File: src/rtl/input_conditioner_pkg.sv
// -----------------------------------------------------------------------------
// input_cond_pkg
// Shared defaults and helpers for the input conditioner.
//   INPUT_COND_WIDTH    default number of channels
//   INPUT_COND_DEBOUNCE default number of stable cycles before a level change
//   INPUT_COND_CNT_W    default width of the rising-edge event counter
//   dc_width()          width of the per-channel debounce counter
//   chan_out_t          registered outputs of one channel
// -----------------------------------------------------------------------------
package input_cond_pkg;

   localparam int INPUT_COND_WIDTH    = 8;
   localparam int INPUT_COND_DEBOUNCE = 4;
   localparam int INPUT_COND_CNT_W    = 8;

   // The debounce counter only has to reach DEBOUNCE_CYCLES-1, but it must be at
   // least one bit wide so that DEBOUNCE_CYCLES of 1 or 2 still builds.
   function automatic int dc_width(input int cycles);
      return (cycles > 1) ? $clog2(cycles) : 1;
   endfunction

   typedef struct packed {
      logic dout;
      logic rise;
      logic fall;
   } chan_out_t;

endpackage

File: src/rtl/input_conditioner_if.sv
// -----------------------------------------------------------------------------
// input_cond_if
// Bundles the conditioner's data and control signals.
//   master modport: drives ena, din, invert, cnt_sel, cnt_clr;
//                   observes dout, rise, fall, cnt_value, cnt_ovf
//   slave modport : the conditioner itself (mirror image of master)
// WIDTH and CNT_W must match the parameters of the attached conditioner.
// -----------------------------------------------------------------------------
interface input_cond_if
   import input_cond_pkg::*;
#(
   parameter int WIDTH = INPUT_COND_WIDTH,
   parameter int CNT_W = INPUT_COND_CNT_W
);
   logic             ena;
   logic [WIDTH-1:0] din;
   logic [WIDTH-1:0] invert;
   logic [WIDTH-1:0] dout;
   logic [WIDTH-1:0] rise;
   logic [WIDTH-1:0] fall;
   logic [2:0]       cnt_sel;
   logic             cnt_clr;
   logic [CNT_W-1:0] cnt_value;
   logic             cnt_ovf;

   modport master (
      output ena, din, invert, cnt_sel, cnt_clr,
      input  dout, rise, fall, cnt_value, cnt_ovf
   );

   modport slave (
      input  ena, din, invert, cnt_sel, cnt_clr,
      output dout, rise, fall, cnt_value, cnt_ovf
   );
endinterface

File: src/rtl/input_conditioner_chan.sv
// -----------------------------------------------------------------------------
// input_cond_chan
// One conditioner channel: 2-flop synchroniser, debounce filter, run-time
// polarity select and registered edge detection.
//   clk      system clock
//   rst_n    asynchronous active-low reset
//   ena_i    1 = debounce/output advance; 0 = hold, edge pulses forced low
//   din_i    raw asynchronous pad input
//   invert_i 1 = output is the inverted debounced level
//   out_o    registered dout / rise / fall
// -----------------------------------------------------------------------------
module input_cond_chan
   import input_cond_pkg::*;
#(
   parameter int DEBOUNCE_CYCLES = INPUT_COND_DEBOUNCE
)(
   input  logic      clk,
   input  logic      rst_n,
   input  logic      ena_i,
   input  logic      din_i,
   input  logic      invert_i,
   output chan_out_t out_o
);

   localparam int              DC_W    = dc_width(DEBOUNCE_CYCLES);
   localparam logic [DC_W-1:0] DC_LAST = DC_W'(DEBOUNCE_CYCLES - 1);

   logic            s1_q, s2_q;
   logic            stable_q, stable_d;
   logic [DC_W-1:0] dc_q, dc_d;
   logic            dout_q, dout_d;
   logic            rise_q, rise_d;
   logic            fall_q, fall_d;
   logic            level;

   // Synchroniser runs regardless of ena so no stale sample is held.
   always_ff @(posedge clk or negedge rst_n) begin
      if (!rst_n) begin
         s1_q <= 1'b0;
         s2_q <= 1'b0;
      end else begin
         s1_q <= din_i;
         s2_q <= s1_q;
      end
   end

   // Debounce: the synchronised level must disagree with stable for
   // DEBOUNCE_CYCLES consecutive enabled cycles before it is adopted.
   always_comb begin
      stable_d = stable_q;
      dc_d     = dc_q;
      if (ena_i) begin
         if (s2_q == stable_q) begin
            dc_d = '0;
         end else if (dc_q == DC_LAST) begin
            stable_d = s2_q;
            dc_d     = '0;
         end else begin
            dc_d = dc_q + DC_W'(1);
         end
      end
   end

   assign level = stable_q ^ invert_i;

   // Edges are measured against the registered output, so an invert toggle
   // also produces a pulse.
   always_comb begin
      dout_d = ena_i ? level : dout_q;
      rise_d = ena_i &  level & ~dout_q;
      fall_d = ena_i & ~level &  dout_q;
   end

   always_ff @(posedge clk or negedge rst_n) begin
      if (!rst_n) begin
         stable_q <= 1'b0;
         dc_q     <= '0;
         dout_q   <= 1'b0;
         rise_q   <= 1'b0;
         fall_q   <= 1'b0;
      end else begin
         stable_q <= stable_d;
         dc_q     <= dc_d;
         dout_q   <= dout_d;
         rise_q   <= rise_d;
         fall_q   <= fall_d;
      end
   end

   assign out_o = '{dout: dout_q, rise: rise_q, fall: fall_q};

endmodule

File: src/rtl/input_conditioner.sv
// -----------------------------------------------------------------------------
// input_conditioner
// WIDTH-channel input conditioner with an optional rising-edge event counter.
//   clk     system clock
//   rst_n   asynchronous active-low reset
//   bus_io  input_cond_if.slave:
//             ena, din, invert, cnt_sel, cnt_clr (in)
//             dout, rise, fall, cnt_value, cnt_ovf (out, registered)
// Build option: define INPUT_COND_EDGE_CNT_EN to include the saturating counter
// of rise[cnt_sel]; otherwise cnt_value/cnt_ovf read 0 and no counter exists.
// -----------------------------------------------------------------------------
module input_conditioner
   import input_cond_pkg::*;
#(
   parameter int WIDTH           = INPUT_COND_WIDTH,
   parameter int DEBOUNCE_CYCLES = INPUT_COND_DEBOUNCE,
   parameter int CNT_W           = INPUT_COND_CNT_W
)(
   input logic        clk,
   input logic        rst_n,
   input_cond_if.slave bus_io
);

   logic [WIDTH-1:0] dout_w, rise_w, fall_w;

   generate
      for (genvar gi = 0; gi < WIDTH; gi++) begin : g_chan
         chan_out_t chan_out;

         input_cond_chan #(
            .DEBOUNCE_CYCLES(DEBOUNCE_CYCLES)
         ) u_chan (
            .clk      (clk),
            .rst_n    (rst_n),
            .ena_i    (bus_io.ena),
            .din_i    (bus_io.din[gi]),
            .invert_i (bus_io.invert[gi]),
            .out_o    (chan_out)
         );

         assign dout_w[gi] = chan_out.dout;
         assign rise_w[gi] = chan_out.rise;
         assign fall_w[gi] = chan_out.fall;
      end
   endgenerate

   assign bus_io.dout = dout_w;
   assign bus_io.rise = rise_w;
   assign bus_io.fall = fall_w;

`ifdef INPUT_COND_EDGE_CNT_EN
   logic [CNT_W-1:0] cnt_q, cnt_d;
   logic             ovf_q, ovf_d;
   logic [7:0]       rise_ext;
   logic             sel_hit;

   // Zero-extending to the full 3-bit select range makes cnt_sel >= WIDTH
   // land on a constant 0, so unimplemented channels never count.
   assign rise_ext = 8'(rise_w);
   assign sel_hit  = rise_ext[bus_io.cnt_sel];

   always_comb begin
      cnt_d = cnt_q;
      ovf_d = ovf_q;
      if (bus_io.cnt_clr) begin
         cnt_d = '0;
         ovf_d = 1'b0;
      end else if (bus_io.ena && sel_hit) begin
         if (&cnt_q) begin
            ovf_d = 1'b1;
         end else begin
            cnt_d = cnt_q + CNT_W'(1);
         end
      end
   end

   always_ff @(posedge clk or negedge rst_n) begin
      if (!rst_n) begin
         cnt_q <= '0;
         ovf_q <= 1'b0;
      end else begin
         cnt_q <= cnt_d;
         ovf_q <= ovf_d;
      end
   end

   assign bus_io.cnt_value = cnt_q;
   assign bus_io.cnt_ovf   = ovf_q;
`else
   wire cnt_inputs_unused = &{1'b0, bus_io.cnt_sel, bus_io.cnt_clr};

   assign bus_io.cnt_value = '0;
   assign bus_io.cnt_ovf   = 1'b0;
`endif

endmodule
File: src/flat_wrapper.sv
// flat-port wrapper written by rule: the top's interface ports become plain ports
module input_conditioner_flat import input_cond_pkg::*;
#(
   parameter int WIDTH           = INPUT_COND_WIDTH,
   parameter int DEBOUNCE_CYCLES = INPUT_COND_DEBOUNCE,
   parameter int CNT_W           = INPUT_COND_CNT_W
)
  (clk, rst_n, bus_io_ena, bus_io_din, bus_io_invert, bus_io_cnt_sel, bus_io_cnt_clr, bus_io_dout, bus_io_rise, bus_io_fall, bus_io_cnt_value, bus_io_cnt_ovf);
  input_cond_if #(.WIDTH(WIDTH), .CNT_W(CNT_W)) bus_io_i ();
  input logic clk;
  input logic rst_n;
  input wire logic [$bits(bus_io_i.ena)-1:0] bus_io_ena;
  input wire logic [$bits(bus_io_i.din)-1:0] bus_io_din;
  input wire logic [$bits(bus_io_i.invert)-1:0] bus_io_invert;
  input wire logic [$bits(bus_io_i.cnt_sel)-1:0] bus_io_cnt_sel;
  input wire logic [$bits(bus_io_i.cnt_clr)-1:0] bus_io_cnt_clr;
  output wire logic [$bits(bus_io_i.dout)-1:0] bus_io_dout;
  output wire logic [$bits(bus_io_i.rise)-1:0] bus_io_rise;
  output wire logic [$bits(bus_io_i.fall)-1:0] bus_io_fall;
  output wire logic [$bits(bus_io_i.cnt_value)-1:0] bus_io_cnt_value;
  output wire logic [$bits(bus_io_i.cnt_ovf)-1:0] bus_io_cnt_ovf;
  assign bus_io_i.ena = bus_io_ena;
  assign bus_io_i.din = bus_io_din;
  assign bus_io_i.invert = bus_io_invert;
  assign bus_io_i.cnt_sel = bus_io_cnt_sel;
  assign bus_io_i.cnt_clr = bus_io_cnt_clr;
  assign bus_io_dout = bus_io_i.dout;
  assign bus_io_rise = bus_io_i.rise;
  assign bus_io_fall = bus_io_i.fall;
  assign bus_io_cnt_value = bus_io_i.cnt_value;
  assign bus_io_cnt_ovf = bus_io_i.cnt_ovf;
  input_conditioner #(.WIDTH(WIDTH), .DEBOUNCE_CYCLES(DEBOUNCE_CYCLES), .CNT_W(CNT_W)) u_core (.clk(clk), .rst_n(rst_n), .bus_io(bus_io_i));
endmodule
File: config.mk
export PLATFORM = asap7
export DESIGN_NAME = input_conditioner_flat
export DESIGN_NICKNAME = d
export VERILOG_FILES = /design/src/rtl/input_conditioner_pkg.sv /design/src/rtl/input_conditioner_if.sv /design/src/rtl/input_conditioner_chan.sv /design/src/rtl/input_conditioner.sv /design/src/flat_wrapper.sv
export SDC_FILE = /design/constraint.sdc
export NUM_CORES = 1
export LEC_CHECK = 0
export ABC_AREA = 1
export ABC_CLOCK_PERIOD_IN_PS = 315
export BUFFER_PORTS_ARGS = -buffer_cell BUFx4_ASAP7_75t_R
export CAP_MARGIN = 20
export CORE_MARGIN = 1
export CORE_UTILIZATION = 55
export CORNER = BC
export DETAILED_ROUTE_END_ITERATION = 12
export HOLD_SLACK_MARGIN = 12.0
export PLACE_DENSITY = 0.79
export SYNTH_ARGS = -nofsm -noshare
export SYNTH_HDL_FRONTEND = slang
export SYNTH_SLANG_ARGS = --single-unit
File: constraint.sdc
# times in ps, capacitances in fF
create_clock -name clk -period 315 [get_ports clk]
set_input_delay 15.75 -clock clk [delete_from_list [all_inputs] [get_ports clk]]
set_output_delay 15.75 -clock clk [all_outputs]
set_load 10 [all_outputs]
# Word-level counts from Yosys, hierarchy flattened
# Cells that the tools add are included.
# totals
out_inout_bits	33
wordCells	168
input_bits	23
register_bits	64
# op_classes
bitwise_logic	64
add_sub_neg	8
muxes	16
n_eq_ne	16
reduce_logical	8
# ops
cell	count
AND 1 bit	32
two-way mux 2 bit	16
inverter 1 bit	24
AND reduction 3 bit	8
adder 2 x 1 -> 2 bit (second input constant)	8
== test 2 bit (second input constant)	8
== test 1 bit	8
XOR 1 bit	8

# Longest topological paths before layout
# Gate-level depths: netlist of run 1.
# depth
word_depth	4
depth_mapped	6
depth_no_buf	4

# Cells and area by module
# A second synthesis of run 1 with hierarchy kept.
# unflattened
cells_unflattened	322
area_unflattened_um2	51.672
# by_module_without_submodules
mod	n_inst	area_each_um2	seq_area_each_um2	cells_per_inst
input_cond_chan	8	6.371	3.033	39
input_conditioner	1	0.700	0.000	10

# Worst setup path after synthesis of run 1
# OpenSTA, ideal clock, no wires.
# synth_path
path_kind	reg-to-reg
startpoint	reg u_core.g_chan[0].u_chan.dc_q[0]
endpoint	reg u_core.g_chan[0].u_chan.stable_q
setup_slack_ps	204.4
arrival_time_ps	95.5
synth_period_minus_slack_ps	110.6
stages_incl_launch_ff	5
path_buffers	0
t_required_ps	300.0
setup_ps	15.0
path_cell_list	DFFASRHQNx1 NOR2x1 NAND2x1 NAND2x1 NAND2x1
# synth_between
elab_chain_len	2
# synth_lines
item	line	source
from (decl)	input_conditioner_chan.sv:30	logic [DC_W-1:0] dc_q, dc_d;
from (signal assigned)	input_conditioner_chan.sv:77	dc_q <= '0;
from (signal assigned)	input_conditioner_chan.sv:83	dc_q <= dc_d;
== test 2 bit	input_conditioner_chan.sv:55	end else if (dc_q == DC_LAST) begin
AND reduction 3 bit (no source line)	-	
to (signal assigned)	input_conditioner_chan.sv:82	stable_q <= stable_d;
to (decl)	input_conditioner_chan.sv:29	logic stable_q, stable_d;
# Every way passes these cells.
# A chain may end at the register's enable or synchronous reset.

# Worst setup path after layout of run 1
# layout_path
startpoint	reg u_core.g_chan[0].u_chan.dout_q
endpoint	out bus_io_dout[0]
# layout_rtl
item	line	source
from (decl)	input_conditioner_chan.sv:31	logic dout_q, dout_d;
from (signal assigned)	input_conditioner_chan.sv:84	dout_q <= dout_d;
to (decl)	flat_wrapper.sv:17	output wire logic [$bits(bus_io_i.dout)-1:0] bus_io_dout;
# No word-level cell between the ends.

==> results of run 1 <==
==> worst paths after layout <==
check / startpoint / to
max: u_core.g_chan[0].u_chan.dout_q / bus_io_dout[0]
min: bus_io_din[2] / u_core.g_chan[2].u_chan.s1_q
max reg2reg: u_core.g_chan[0].u_chan.dc_q[0] / u_core.g_chan[0].u_chan.stable_q
min reg2reg: u_core.g_chan[3].u_chan.s1_q / u_core.g_chan[3].u_chan.s2_q
max in group asynchronous: rst_n / u_core.g_chan[5].u_chan.s2_q
min in group asynchronous: rst_n / u_core.g_chan[0].u_chan.fall_q
==> worst max-delay path, delay by kind of cell (launching register included) <==
family,cells,cell delay [ps]
buf+inv,2,51
flops,1,48
==> synth_stat cells <==
master        n  share of area, %
AND2x2        8               1.5
AOI21x1       8               2.0
BUFx12f       5               2.8
BUFx2        33               5.1
BUFx6f        3              0.93
DFFASRHQNx1  64                51
INVx1        42               3.9
INVx2         6              0.74
INVx5         1              0.22
NAND2x1      32               5.9
NAND3x1       8               2.7
NOR2x1       54                10
NOR2x2        2              0.62
NOR3x1        8               2.7
OAI21x1      16               4.0
TIEHIx1       1             0.093
TIELOx1       1             0.093
XOR2x2       16               5.4
==> flip-flops by register name (all words and copies together), names as in the netlist <==
register,cells
u_core.g_chan.u_chan.dc_q,16
u_core.g_chan.u_chan.dout_q,8
u_core.g_chan.u_chan.fall_q,8
u_core.g_chan.u_chan.rise_q,8
u_core.g_chan.u_chan.s1_q,8
u_core.g_chan.u_chan.s2_q,8
u_core.g_chan.u_chan.stable_q,8
==> final cells by class <==
| cell class | count | area (µm²) | area share (%) |
|---|---|---|---|
| Tie cell | 73 | 3.193 | 5.526 |
| Multi-Input combinational cell | 152 | 16.45 | 28.46 |
| Inverter | 49 | 2.289 | 3.962 |
| Clock inverter | 1 | 0.07290 | 0.1262 |
| Sequential cell | 64 | 24.26 | 41.99 |
| Timing Repair Buffer | 92 | 7.932 | 13.73 |
| Clock buffer | 14 | 1.604 | 2.776 |
| Tap cell | 68 | 1.983 | 3.432 |
==> power by group through the flow <==
stage	Sequential, mW	Clock (mW)	Combinational [mW]
2_1_floorplan	0.490	0	0.498
3_3_place_gp	0.496	0	0.540
3_5_place_dp	0.500	0	0.546
4_1_cts	0.492	0.230	0.561
5_1_grt	0.499	0.237	0.584
6_report	0.491	0.228	0.559
==> routing by layer <==
layer  track usage, %  wire length (µm)
M5              3.519                35
M6                  0                 0
M3              13.96               316
M4              2.389                44
M2              13.29               215
M7                  0                 0
==> repair_timing <==
item | CTS | global route
hold buffers | 50 | 0
setup buffers | 0 | 0
endpoints found under the hold margin | 96 | 0
==> kinds of logic after synthesis <==
| kind of cell | Yosys count | synth area share, % |
|---|---|---|
| AO/OA/AOI/OAI | 24 | 5.926 |
| XOR/XNOR | 16 | 5.432 |
| buffers and inverters | 90 | 13.64 |
| flip-flops | 64 | 51.36 |
| other | 2 | 0.1852 |
| AND/OR/NAND/NOR | 112 | 23.46 |
==> cells in the final DEF, fill, tap and decap left out, types with 8 or more instances in the layout <==
master and n:
NOR3x1 8, BUFx4 42, NAND2x1 32, AOI21x1 8
BUFx2 60, AND2x2 8, OAI21x1 16, NAND3x1 8
XOR2x2 16, DFFASRHQNx1 64, TIELOx1 9, NOR2x1 54
INVx1 42, TIEHIx1 64
==> per-stage QoR <==
step | util, % | instances | hold WS [ps]
after floorplan | - | 379 | -1.154
after global placement | 61.89 | 448 | 21.98
after detailed placement | 61.89 | 448 | 22.03
after CTS | 68.16 | 513 | 18.08
after global routing | 68.16 | 513 | 14.36
final | 68.16 | 513 | 19.80
==> flow_metrics.py, run 1 <==
metrics = {
    "sta": {
        "setup-tns-final_ps": 0,
        "slew_headroom_pct": 32.90,
        "setup_slack_ps": 153.9,
        "max_freq_mhz": 6209,
        "post-route-period-util_pct": 51.13,
        "final.min_clock_period_ps": 161.1,
        "rsz0062_at_grt": "no",
        "hold_viol": 0,
        "setup_viol": 0,
        "tightest_slew_ps": 214.7,
        "fin_skew_ps": 3.451,
        "drv_slew": 0,
    },
    "status": {
        "status": "completed",
    },
    "synth": {
        "synth.distinct_cells": 18,
        "synth_warnings": 1,
        "syn_area_per_cell_um2": 0.1534,
        "synthCells": 308,
        "ys_seq_area_share_pct": 51.36,
        "syn_area_um2": 47.24,
        "synth-seq-cells": 64,
    },
    "critical_path": {
        "rrSetupSlack_ps": 192,
        "cp_cell_sequence": "INVx1, BUFx4",
        "crit_type": "flop to output pin",
        "cp_slowest_cell": "DFFASRHQNx1",
        "required_ps": 299,
        "cpPeakStageDelay_ps": 48,
        "ff2ff_path_depth": 4,
        "critical_path.max_fanout": 3,
        "endpoint_kind": "output pin",
        "worst-endpoint-arrival_ps": 145,
        "cp-start-kind": "flop",
    },
    "detailed_routing": {
        "routedWlPerCell_um": 1.191,
        "dr_total_vias": 2632,
        "drt_pass1_iterations": 3,
        "ant_nets": 0,
        "drt-total-wl_um": 611,
        "drt_iter0_markers": 88,
        "viasPerCell": 5.131,
        "drc": 0,
    },
    "clock_tree": {
        "clk_latency_ps": 45,
        "cts.sinks": 64,
        "h-tree-depth": 3,
        "cts_buffers": 9,
        "clock-root-buffer": "BUFx2",
        "cts_resized": 0,
        "cts_buffer_depth": 2,
        "cts_tree": "done",
        "clk_pin_slew_ps": 23,
    },
    "layout": {
        "areaGrowthSynthToFinish_pct": 22.32,
        "drive_gt1_share_pct": 31.46,
        "nets": 464,
        "n_antenna_cell": 0,
        "fill_cells": 468,
        "stdcell_area_um2": 57.78,
    },
    "hold_path": {
        "whs_path_depth": 5,
        "worstHoldPathType": "input port to flop",
    },
    "floorplan": {
        "start_util_pct": 55.73,
        "die_h_um": 11.27,
        "fp.dieW_um": 11.27,
        "fp.dieArea_um2": 126.9,
        "rows": 34,
        "pin_count": 56,
        "core-area_um2": 84.77,
    },
    "global_routing": {
        "globalRouteOverflowTotal": 0,
        "grt_pass1_vias": 2673,
        "track_usage_pct": 6.734,
        "grt_first_pass_wirelength_mm": 1.099,
        "grt_max_degree": 65,
    },
    "power_and_ir_drop": {
        "p_clk_share_pct": 17.9,
        "p_int_mw": 0.7422,
        "power_mw": 1.278,
        "swShare_pct": 41.91,
        "p_seq_share_pct": 38.4,
        "p_switching_mw": 0.5355,
        "p_comb_share_pct": 43.7,
        "power_leakage_nw": 25.86,
        "ir_drop_uv": 5682,
        "p_per_area_nw_per_um2": 22110,
    },
    "place": {
        "place.detailed.hpwl_um": 413,
        "place_ws_ps": 144.2,
        "port_buffers": 42,
        "gp_congestion": 0.5004,
        "placed_cell_area_um2": 52.46,
    },
    "run": {
        "cap_violations": 0,
    },
}
Note: power is estimated with default switching activity, not from simulation.
==> run 2: changes to the inputs <==
--- a/config.mk
+++ b/config.mk
@@ -6,15 +6,15 @@
 export NUM_CORES = 1
 export LEC_CHECK = 0
 export ABC_AREA = 1
-export ABC_CLOCK_PERIOD_IN_PS = 315
+export ABC_CLOCK_PERIOD_IN_PS = 145
 export BUFFER_PORTS_ARGS = -buffer_cell BUFx4_ASAP7_75t_R
 export CAP_MARGIN = 20
 export CORE_MARGIN = 1
-export CORE_UTILIZATION = 55
+export CORE_UTILIZATION = 52
 export CORNER = BC
 export DETAILED_ROUTE_END_ITERATION = 12
 export HOLD_SLACK_MARGIN = 12.0
-export PLACE_DENSITY = 0.79
+export PLACE_DENSITY = 0.78
 export SYNTH_ARGS = -nofsm -noshare
 export SYNTH_HDL_FRONTEND = slang
 export SYNTH_SLANG_ARGS = --single-unit
==> constraint.sdc (replaced) <==
# times in ps, capacitances in fF
create_clock -name clk -period 145 [get_ports clk]
set_input_delay 7.25 -clock clk [delete_from_list [all_inputs] [get_ports clk]]
set_output_delay 7.25 -clock clk [all_outputs]
set_load 10 [all_outputs]
==> run 2 against run 1 <==
Effect of this change: register-to-register slack worse by 180 ps; sequential share of layout area down 2.1 points; via count up 6.9%; setup slack worse by 150 ps; power up 130%; clock power up 100%; combinational power up 140%; final area up 5.3%; routed wire length up 6.5%; final cell count up 7.6%; sequential cell count unchanged; critical endpoint is now bus_io_dout[6]; largest power group unchanged.
==> flow_metrics.py, run 2 (synthesis results as in run 1) <==
metrics = {
    "power_and_ir_drop": {
        "power_mw": 2.880,
        "p_per_area_nw_per_um2": 47330,
        "ir_drop_uv": 14820,
        "power_leakage_nw": 27.86,
    },
    "detailed_routing": {
        "routedWlPerCell_um": 1.179,
        "viasPerCell": 5.096,
        "dr_total_vias": 2813,
        "drt_pass1_iterations": 3,
        "wl_m2_um": 238,
        "dr_wl_m4_um": 44,
        "drt_iter0_markers": 66,
        "ant_nets": 0,
        "drc": 0,
        "routed-wl-m3_um": 339,
        "drt-total-wl_um": 651,
    },
    "critical_path": {
        "cp_cell_sequence": "INVx2, BUFx4f",
        "critical_path.max_fanout": 3,
        "crit_type": "flop to output pin",
        "required_ps": 138,
        "cpPeakStageDelay_ps": 49,
        "ff2ff_path_depth": 4,
        "r2r-end": "u_core.g_chan[2].u_chan.dout_q",
        "worstSetupStartpoint": "u_core.g_chan[6].u_chan.dout_q",
        "worst-endpoint-arrival_ps": 129,
        "cp_slowest_cell": "DFFASRHQNx1",
        "rrSetupSlack_ps": 13,
        "endpoint_kind": "output pin",
        "cp-start-kind": "flop",
        "r2r-start": "u_core.g_chan[2].u_chan.stable_q",
    },
    "clock_tree": {
        "cts_tree": "done",
        "clk_pin_slew_ps": 26,
        "h-tree-depth": 3,
        "clock-root-buffer": "BUFx2",
        "clk_latency_ps": 46,
        "cts.sinks": 64,
        "cts_buffers": 9,
        "cts_buffer_depth": 2,
    },
    "global_routing": {
        "grt_first_pass_wirelength_mm": 1.124,
        "track_usage_pct": 6.469,
        "grt_pass1_vias": 2739,
        "grt_max_degree": 65,
        "globalRouteOverflowTotal": 0,
    },
    "status": {
        "status": "completed",
    },
    "layout": {
        "nets": 501,
        "n_antenna_cell": 0,
        "largest_reg_flops": 16,
        "layout_commonest_cell": "BUFx2",
        "areaGrowthSynthToFinish_pct": 28.80,
        "drive_gt1_share_pct": 37.14,
        "layout_common_cells": "BUFx2, DFFASRHQNx1, TIEHIx1",
        "top_register": "u_core.g_chan.u_chan.dc_q",
    },
    "sta": {
        "post-route-period-util_pct": 93.98,
        "setup-tns-final_ps": 0,
        "hold_viol": 0,
        "max_freq_mhz": 7339,
        "fin_skew_ps": 3.709,
        "setup_viol": 0,
        "final.min_clock_period_ps": 136.3,
        "rsz0062_at_grt": "no",
        "tightest_slew_ps": 230.0,
        "slew_headroom_pct": 28.13,
        "drv_slew": 0,
    },
    "run": {
        "cap_violations": 0,
    },
    "place": {
        "gp_congestion": 0.5113,
        "port_buffers": 42,
        "place.detailed.hpwl_um": 424.1,
    },
    "floorplan": {
        "pin_count": 56,
        "die_h_um": 11.53,
        "fp.dieW_um": 11.53,
        "start_util_pct": 52.60,
        "core-area_um2": 89.81,
        "fp.dieArea_um2": 133.0,
        "rows": 35,
    },
    "hold_path": {
        "worstHoldPathType": "input port to async pin",
    },
}
[run 2: critical path, delay by kind of cell, from the launching register on]
family	cells	cell delay (ps)
DFF	1	49
buffers and inverters	2	34
[run 2: cell type report]
type,count,area [µm²]
fillers,458,28.97
tie cells,73,3.193
flip-flops and latches,64,24.26
inverters,49,2.318
multi-input cells,152,16.45
clock buffers,12,1.298
clock inverters,3,0.2770
well taps,70,2.041
repair buffers,129,11.01
[run 2: routing by layer]
layer / part of all wire (%) / up-vias / GRT usage [%]
M1: - / 1141 / -
M2: 37 / 1528 / 12.86
M3: 52 / 108 / 13.76
M4: 6.8 / 36 / 1.913
M5: 4.5 / 0 / 3.159
M6: 0 / 0 / 0
M7: 0 / - / 0
[run 2: repair_timing]
| item | 4_1_cts | 5_1_grt |
|---|---|---|
| cloned | 0 | 0 |
| pin swaps | 0 | 0 |
| setup endpoints to repair | 4 | 8 |
| setup buffers | 3 | 8 |
| gates resized for setup | 4 | 6 |
| endpoints found under the hold margin | 106 | 2 |
| hold buffers | 71 | 2 |
[run 2: through the flow]
step	cells	hold slack, ps	worst slack, ps	instance area, µm²	utilization (%)
after floorplan	379	-9.654	34.45	50.34	-
after CTS	542	12.77	0.1516	59.91	66.70
after detailed placement	453	13.53	20.28	52.84	58.83
after global placement	453	13.48	22.08	52.84	58.83
after global routing	552	15.98	1.770	60.84	67.74
final	552	17.94	8.734	60.84	67.74
[run 2: how the worst max path moves through the flow]
stage               slack (ps)  depth (start not counted)                               end
floorplan                   34                          4  u_core.g_chan[0].u_chan.stable_q
global placement            22                          5  u_core.g_chan[6].u_chan.stable_q
detailed placement          20                          5   u_core.g_chan[6].u_chan.dc_q[1]
CTS                        0.2                          2                    bus_io_dout[6]
global route                 2                          2                    bus_io_dout[7]
finish                       9                          2                    bus_io_dout[6]
[run 2: where the power goes]
| part | switching (mW) | internal, mW |
|---|---|---|
| sequential | 0.194 | 0.869 |
| clock | 0.246 | 0.220 |
| combinational | 0.776 | 0.575 |
| total | 1.22 | 1.66 |
==> run 3: changes to the inputs <==
--- a/config.mk
+++ b/config.mk
@@ -5,16 +5,17 @@
 export SDC_FILE = /design/constraint.sdc
 export NUM_CORES = 1
 export LEC_CHECK = 0
-export ABC_AREA = 1
 export ABC_CLOCK_PERIOD_IN_PS = 145
 export BUFFER_PORTS_ARGS = -buffer_cell BUFx4_ASAP7_75t_R
 export CAP_MARGIN = 20
 export CORE_MARGIN = 1
-export CORE_UTILIZATION = 52
+export CORE_UTILIZATION = 51
 export CORNER = BC
 export DETAILED_ROUTE_END_ITERATION = 12
 export HOLD_SLACK_MARGIN = 12.0
-export PLACE_DENSITY = 0.78
+export PLACE_DENSITY = 0.77
 export SYNTH_ARGS = -nofsm -noshare
 export SYNTH_HDL_FRONTEND = slang
+export SYNTH_HIERARCHICAL = 1
+export SYNTH_MINIMUM_KEEP_SIZE = 0
 export SYNTH_SLANG_ARGS = --single-unit
==> run 3 against run 2 <==
Effect of this change: via count fell by 1.5%; routed wire length fell by 3.1%; count of clock-buffer cells in the layout rose by 2; largest cell class unchanged.
==> flow_metrics.py, run 3 <==
metrics = {
    "status": {
        "status": "completed",
    },
    "run": {
        "cap_violations": 0,
    },
    "detailed_routing": {
        "viasPerCell": 5.379,
        "dr_total_vias": 2770,
        "drt-total-wl_um": 631,
        "drt_iter0_markers": 92,
        "drc": 0,
        "drt_pass1_iterations": 2,
        "ant_nets": 0,
        "routedWlPerCell_um": 1.225,
    },
    "sta": {
        "post-route-period-util_pct": 98.33,
        "max_freq_mhz": 7014,
        "drv_slew": 0,
        "slew_headroom_pct": 37.42,
        "rsz0062_at_grt": "no",
        "hold_viol": 0,
        "setup-tns-final_ps": 0,
        "setup_viol": 0,
        "tightest_slew_ps": 200.3,
        "final.min_clock_period_ps": 142.6,
        "fin_skew_ps": 3.353,
    },
    "critical_path": {
        "cp_slowest_cell": "DFFASRHQNx1",
        "critical_path.max_fanout": 3,
        "crit_type": "flop to flop",
        "path_buf_inv": 2,
        "required_ps": 177,
        "worst-endpoint-arrival_ps": 174,
        "endpoint_kind": "flop",
        "crit_family": "flip-flops",
        "cp_cell_sequence": "XNOR2x1, BUFx2, AND3x1, BUFx2",
        "cp_common_cell": "BUFx2",
        "cpPeakStageDelay_ps": 57,
        "cp-start-kind": "flop",
    },
    "place": {
        "gp_congestion": 0.4904,
        "port_buffers": 42,
        "post-place-cells": 422,
        "placed_cell_area_um2": 48.33,
        "place.detailed.hpwl_um": 389,
    },
    "layout": {
        "final_util_pct": 68.30,
        "n_antenna_cell": 0,
        "top_register": "u_core/g_chan.u_chan/dc_q",
        "layout_common_cells": "BUFx2, INVx1, DFFASRHQNx1, TIEHIx1, BUFx4",
        "largest_reg_flops": 16,
        "layout_commonest_cell": "BUFx2",
        "nets": 469,
        "fill_cells": 416,
        "stdcell_count": 515,
        "drive_gt1_share_pct": 32.07,
        "stdcell_area_um2": 55.54,
        "areaGrowthSynthToFinish_pct": 29.73,
    },
    "floorplan": {
        "fp.dieW_um": 11.16,
        "pin_count": 56,
        "fp.dieArea_um2": 124.6,
        "die_h_um": 11.16,
        "core-area_um2": 81.31,
        "start_util_pct": 52.64,
        "rows": 33,
    },
    "global_routing": {
        "globalRouteOverflowTotal": 0,
        "grt_first_pass_wirelength_mm": 1.078,
        "track_usage_pct": 6.634,
        "grt_pass1_vias": 2615,
        "grt_max_degree": 65,
    },
    "power_and_ir_drop": {
        "p_clk_share_pct": 15.7,
        "p_comb_share_pct": 44.6,
        "p_switching_mw": 1.024,
        "swShare_pct": 39.63,
        "ir_drop_uv": 11500,
        "p_per_area_nw_per_um2": 46520,
        "p_int_mw": 1.560,
        "power_leakage_nw": 24.76,
        "p_seq_share_pct": 39.7,
    },
    "synth": {
        "ys_seq_area_share_pct": 56.68,
        "synth-async-reset-ratio_pct": 100.0,
        "yosys_most_used_dff": "DFFASRHQNx1",
        "yosys-top-cells-area": "DFFASRHQNx1, INVx1, BUFx2, AND3x1, AO21x1",
        "synth_top_cell_area_share_pct": 56.68,
        "synthCells": 290,
        "synth_warnings": 41,
        "synth-seq-cells": 64,
        "synth_common_cells": "DFFASRHQNx1, INVx1, BUFx2, AND3x1, AO21x1",
        "yosysTopAreaCell": "DFFASRHQNx1",
        "synth.distinct_cells": 15,
        "syn_area_um2": 42.81,
        "syn_area_per_cell_um2": 0.1476,
    },
    "clock_tree": {
        "clock-root-buffer": "BUFx2",
        "h-tree-depth": 3,
        "cts_buffers": 9,
        "clk_pin_slew_ps": 22,
        "clk_latency_ps": 45,
        "cts.sinks": 64,
        "cts_tree": "done",
        "cts_buffer_depth": 2,
    },
    "hold_path": {
        "worstHoldPathType": "input port to flop",
    },
}
==> run 3: cell families after synthesis <==
family / synth area share [%]
xor gates and xnor gates: 6.540
and+or+nand+nor: 11.99
DFF: 56.68
other: 0.9196
buffers and inverters: 14.88
AOI/OAI and AO/OA: 8.992
==> run 3: power by group through the flow <==
stage / sequential (mW) / combinational (mW) / clock, mW
after detailed placement: 1.05 / 1.01 / 0
after global placement: 1.04 / 0.993 / 0
after CTS: 1.03 / 1.10 / 0.410
final: 1.03 / 1.15 / 0.407
after floorplan: 1.03 / 0.898 / 0
after global routing: 1.04 / 1.20 / 0.428
==> run 3: layout make-up <==
| class | instances | area (µm²) | area share, % |
|---|---|---|---|
| multi-input combinational | 112 | 11.78 | 21.21 |
| inverter | 64 | 2.799 | 5.041 |
| sequential | 64 | 24.26 | 43.69 |
| tie | 73 | 3.193 | 5.750 |
| tap | 66 | 1.925 | 3.465 |
| timing repair buffer | 122 | 10.25 | 18.46 |
| clock buffer | 14 | 1.327 | 2.389 |
==> run 3: timing repair <==
item / in CTS / in global routing
setup buffers: 0 / 6
gates resized for setup: 0 / 2
hold endpoints to repair: 96 / 2
endpoints found under the setup margin: 0 / 7
hold buffers: 71 / 2
==> run 3: per-layer routing <==
metal  routed length, µm  vias to the layer above  global-route usage [%]
M1                     -                     1073                       -
M2                   222                     1521                   13.45
M3                   321                      135                   13.58
M4                    49                       39                   2.078
M5                    37                        2                   3.506
M6                     0                        0                       0
M7                     0                        -                       0
==> run 3: worst reg2reg max path: cells and delay by family, from the launching register on <==
family	cells	stage delay (ps)
xor gates and xnor gates	1	25
buffers and inverters	2	31
DFF	1	57
and+or+nand+nor	1	17
==> run 3: worst paths after layout <==
| kind | start | endpoint | slack, ps | cells after the start |
|---|---|---|---|---|
| min in group asynchronous | rst_n | u_core/g_chan[2].u_chan/s2_q | 29 | 3 |
| worst min-delay path | bus_io_ena | u_core/g_chan[2].u_chan/fall_q | 13 | 3 |
| worst max-delay path | u_core/g_chan[5].u_chan/stable_q | u_core/g_chan[5].u_chan/rise_q | 2 | 4 |
| worst min register to register | u_core/g_chan[6].u_chan/s1_q | u_core/g_chan[6].u_chan/s2_q | 31 | 1 |
| worst max register to register | u_core/g_chan[5].u_chan/stable_q | u_core/g_chan[5].u_chan/rise_q | 2 | 4 |
| max in group asynchronous | rst_n | u_core/g_chan[0].u_chan/fall_q | 76 | 3 |
==> run 3: per-stage QoR <==
| stage | hold WS (ps) | power (mW) | worst slack (ps) |
|---|---|---|---|
| after floorplan | -9.654 | 1.928 | 22.11 |
| after global placement | 13.49 | 2.036 | 18.57 |
| after detailed placement | 13.52 | 2.056 | 16.77 |
| after CTS | 12.37 | 2.543 | 1.798 |
| after global routing | 12.36 | 2.663 | 0.09429 |
| final | 12.89 | 2.584 | 2.419 |
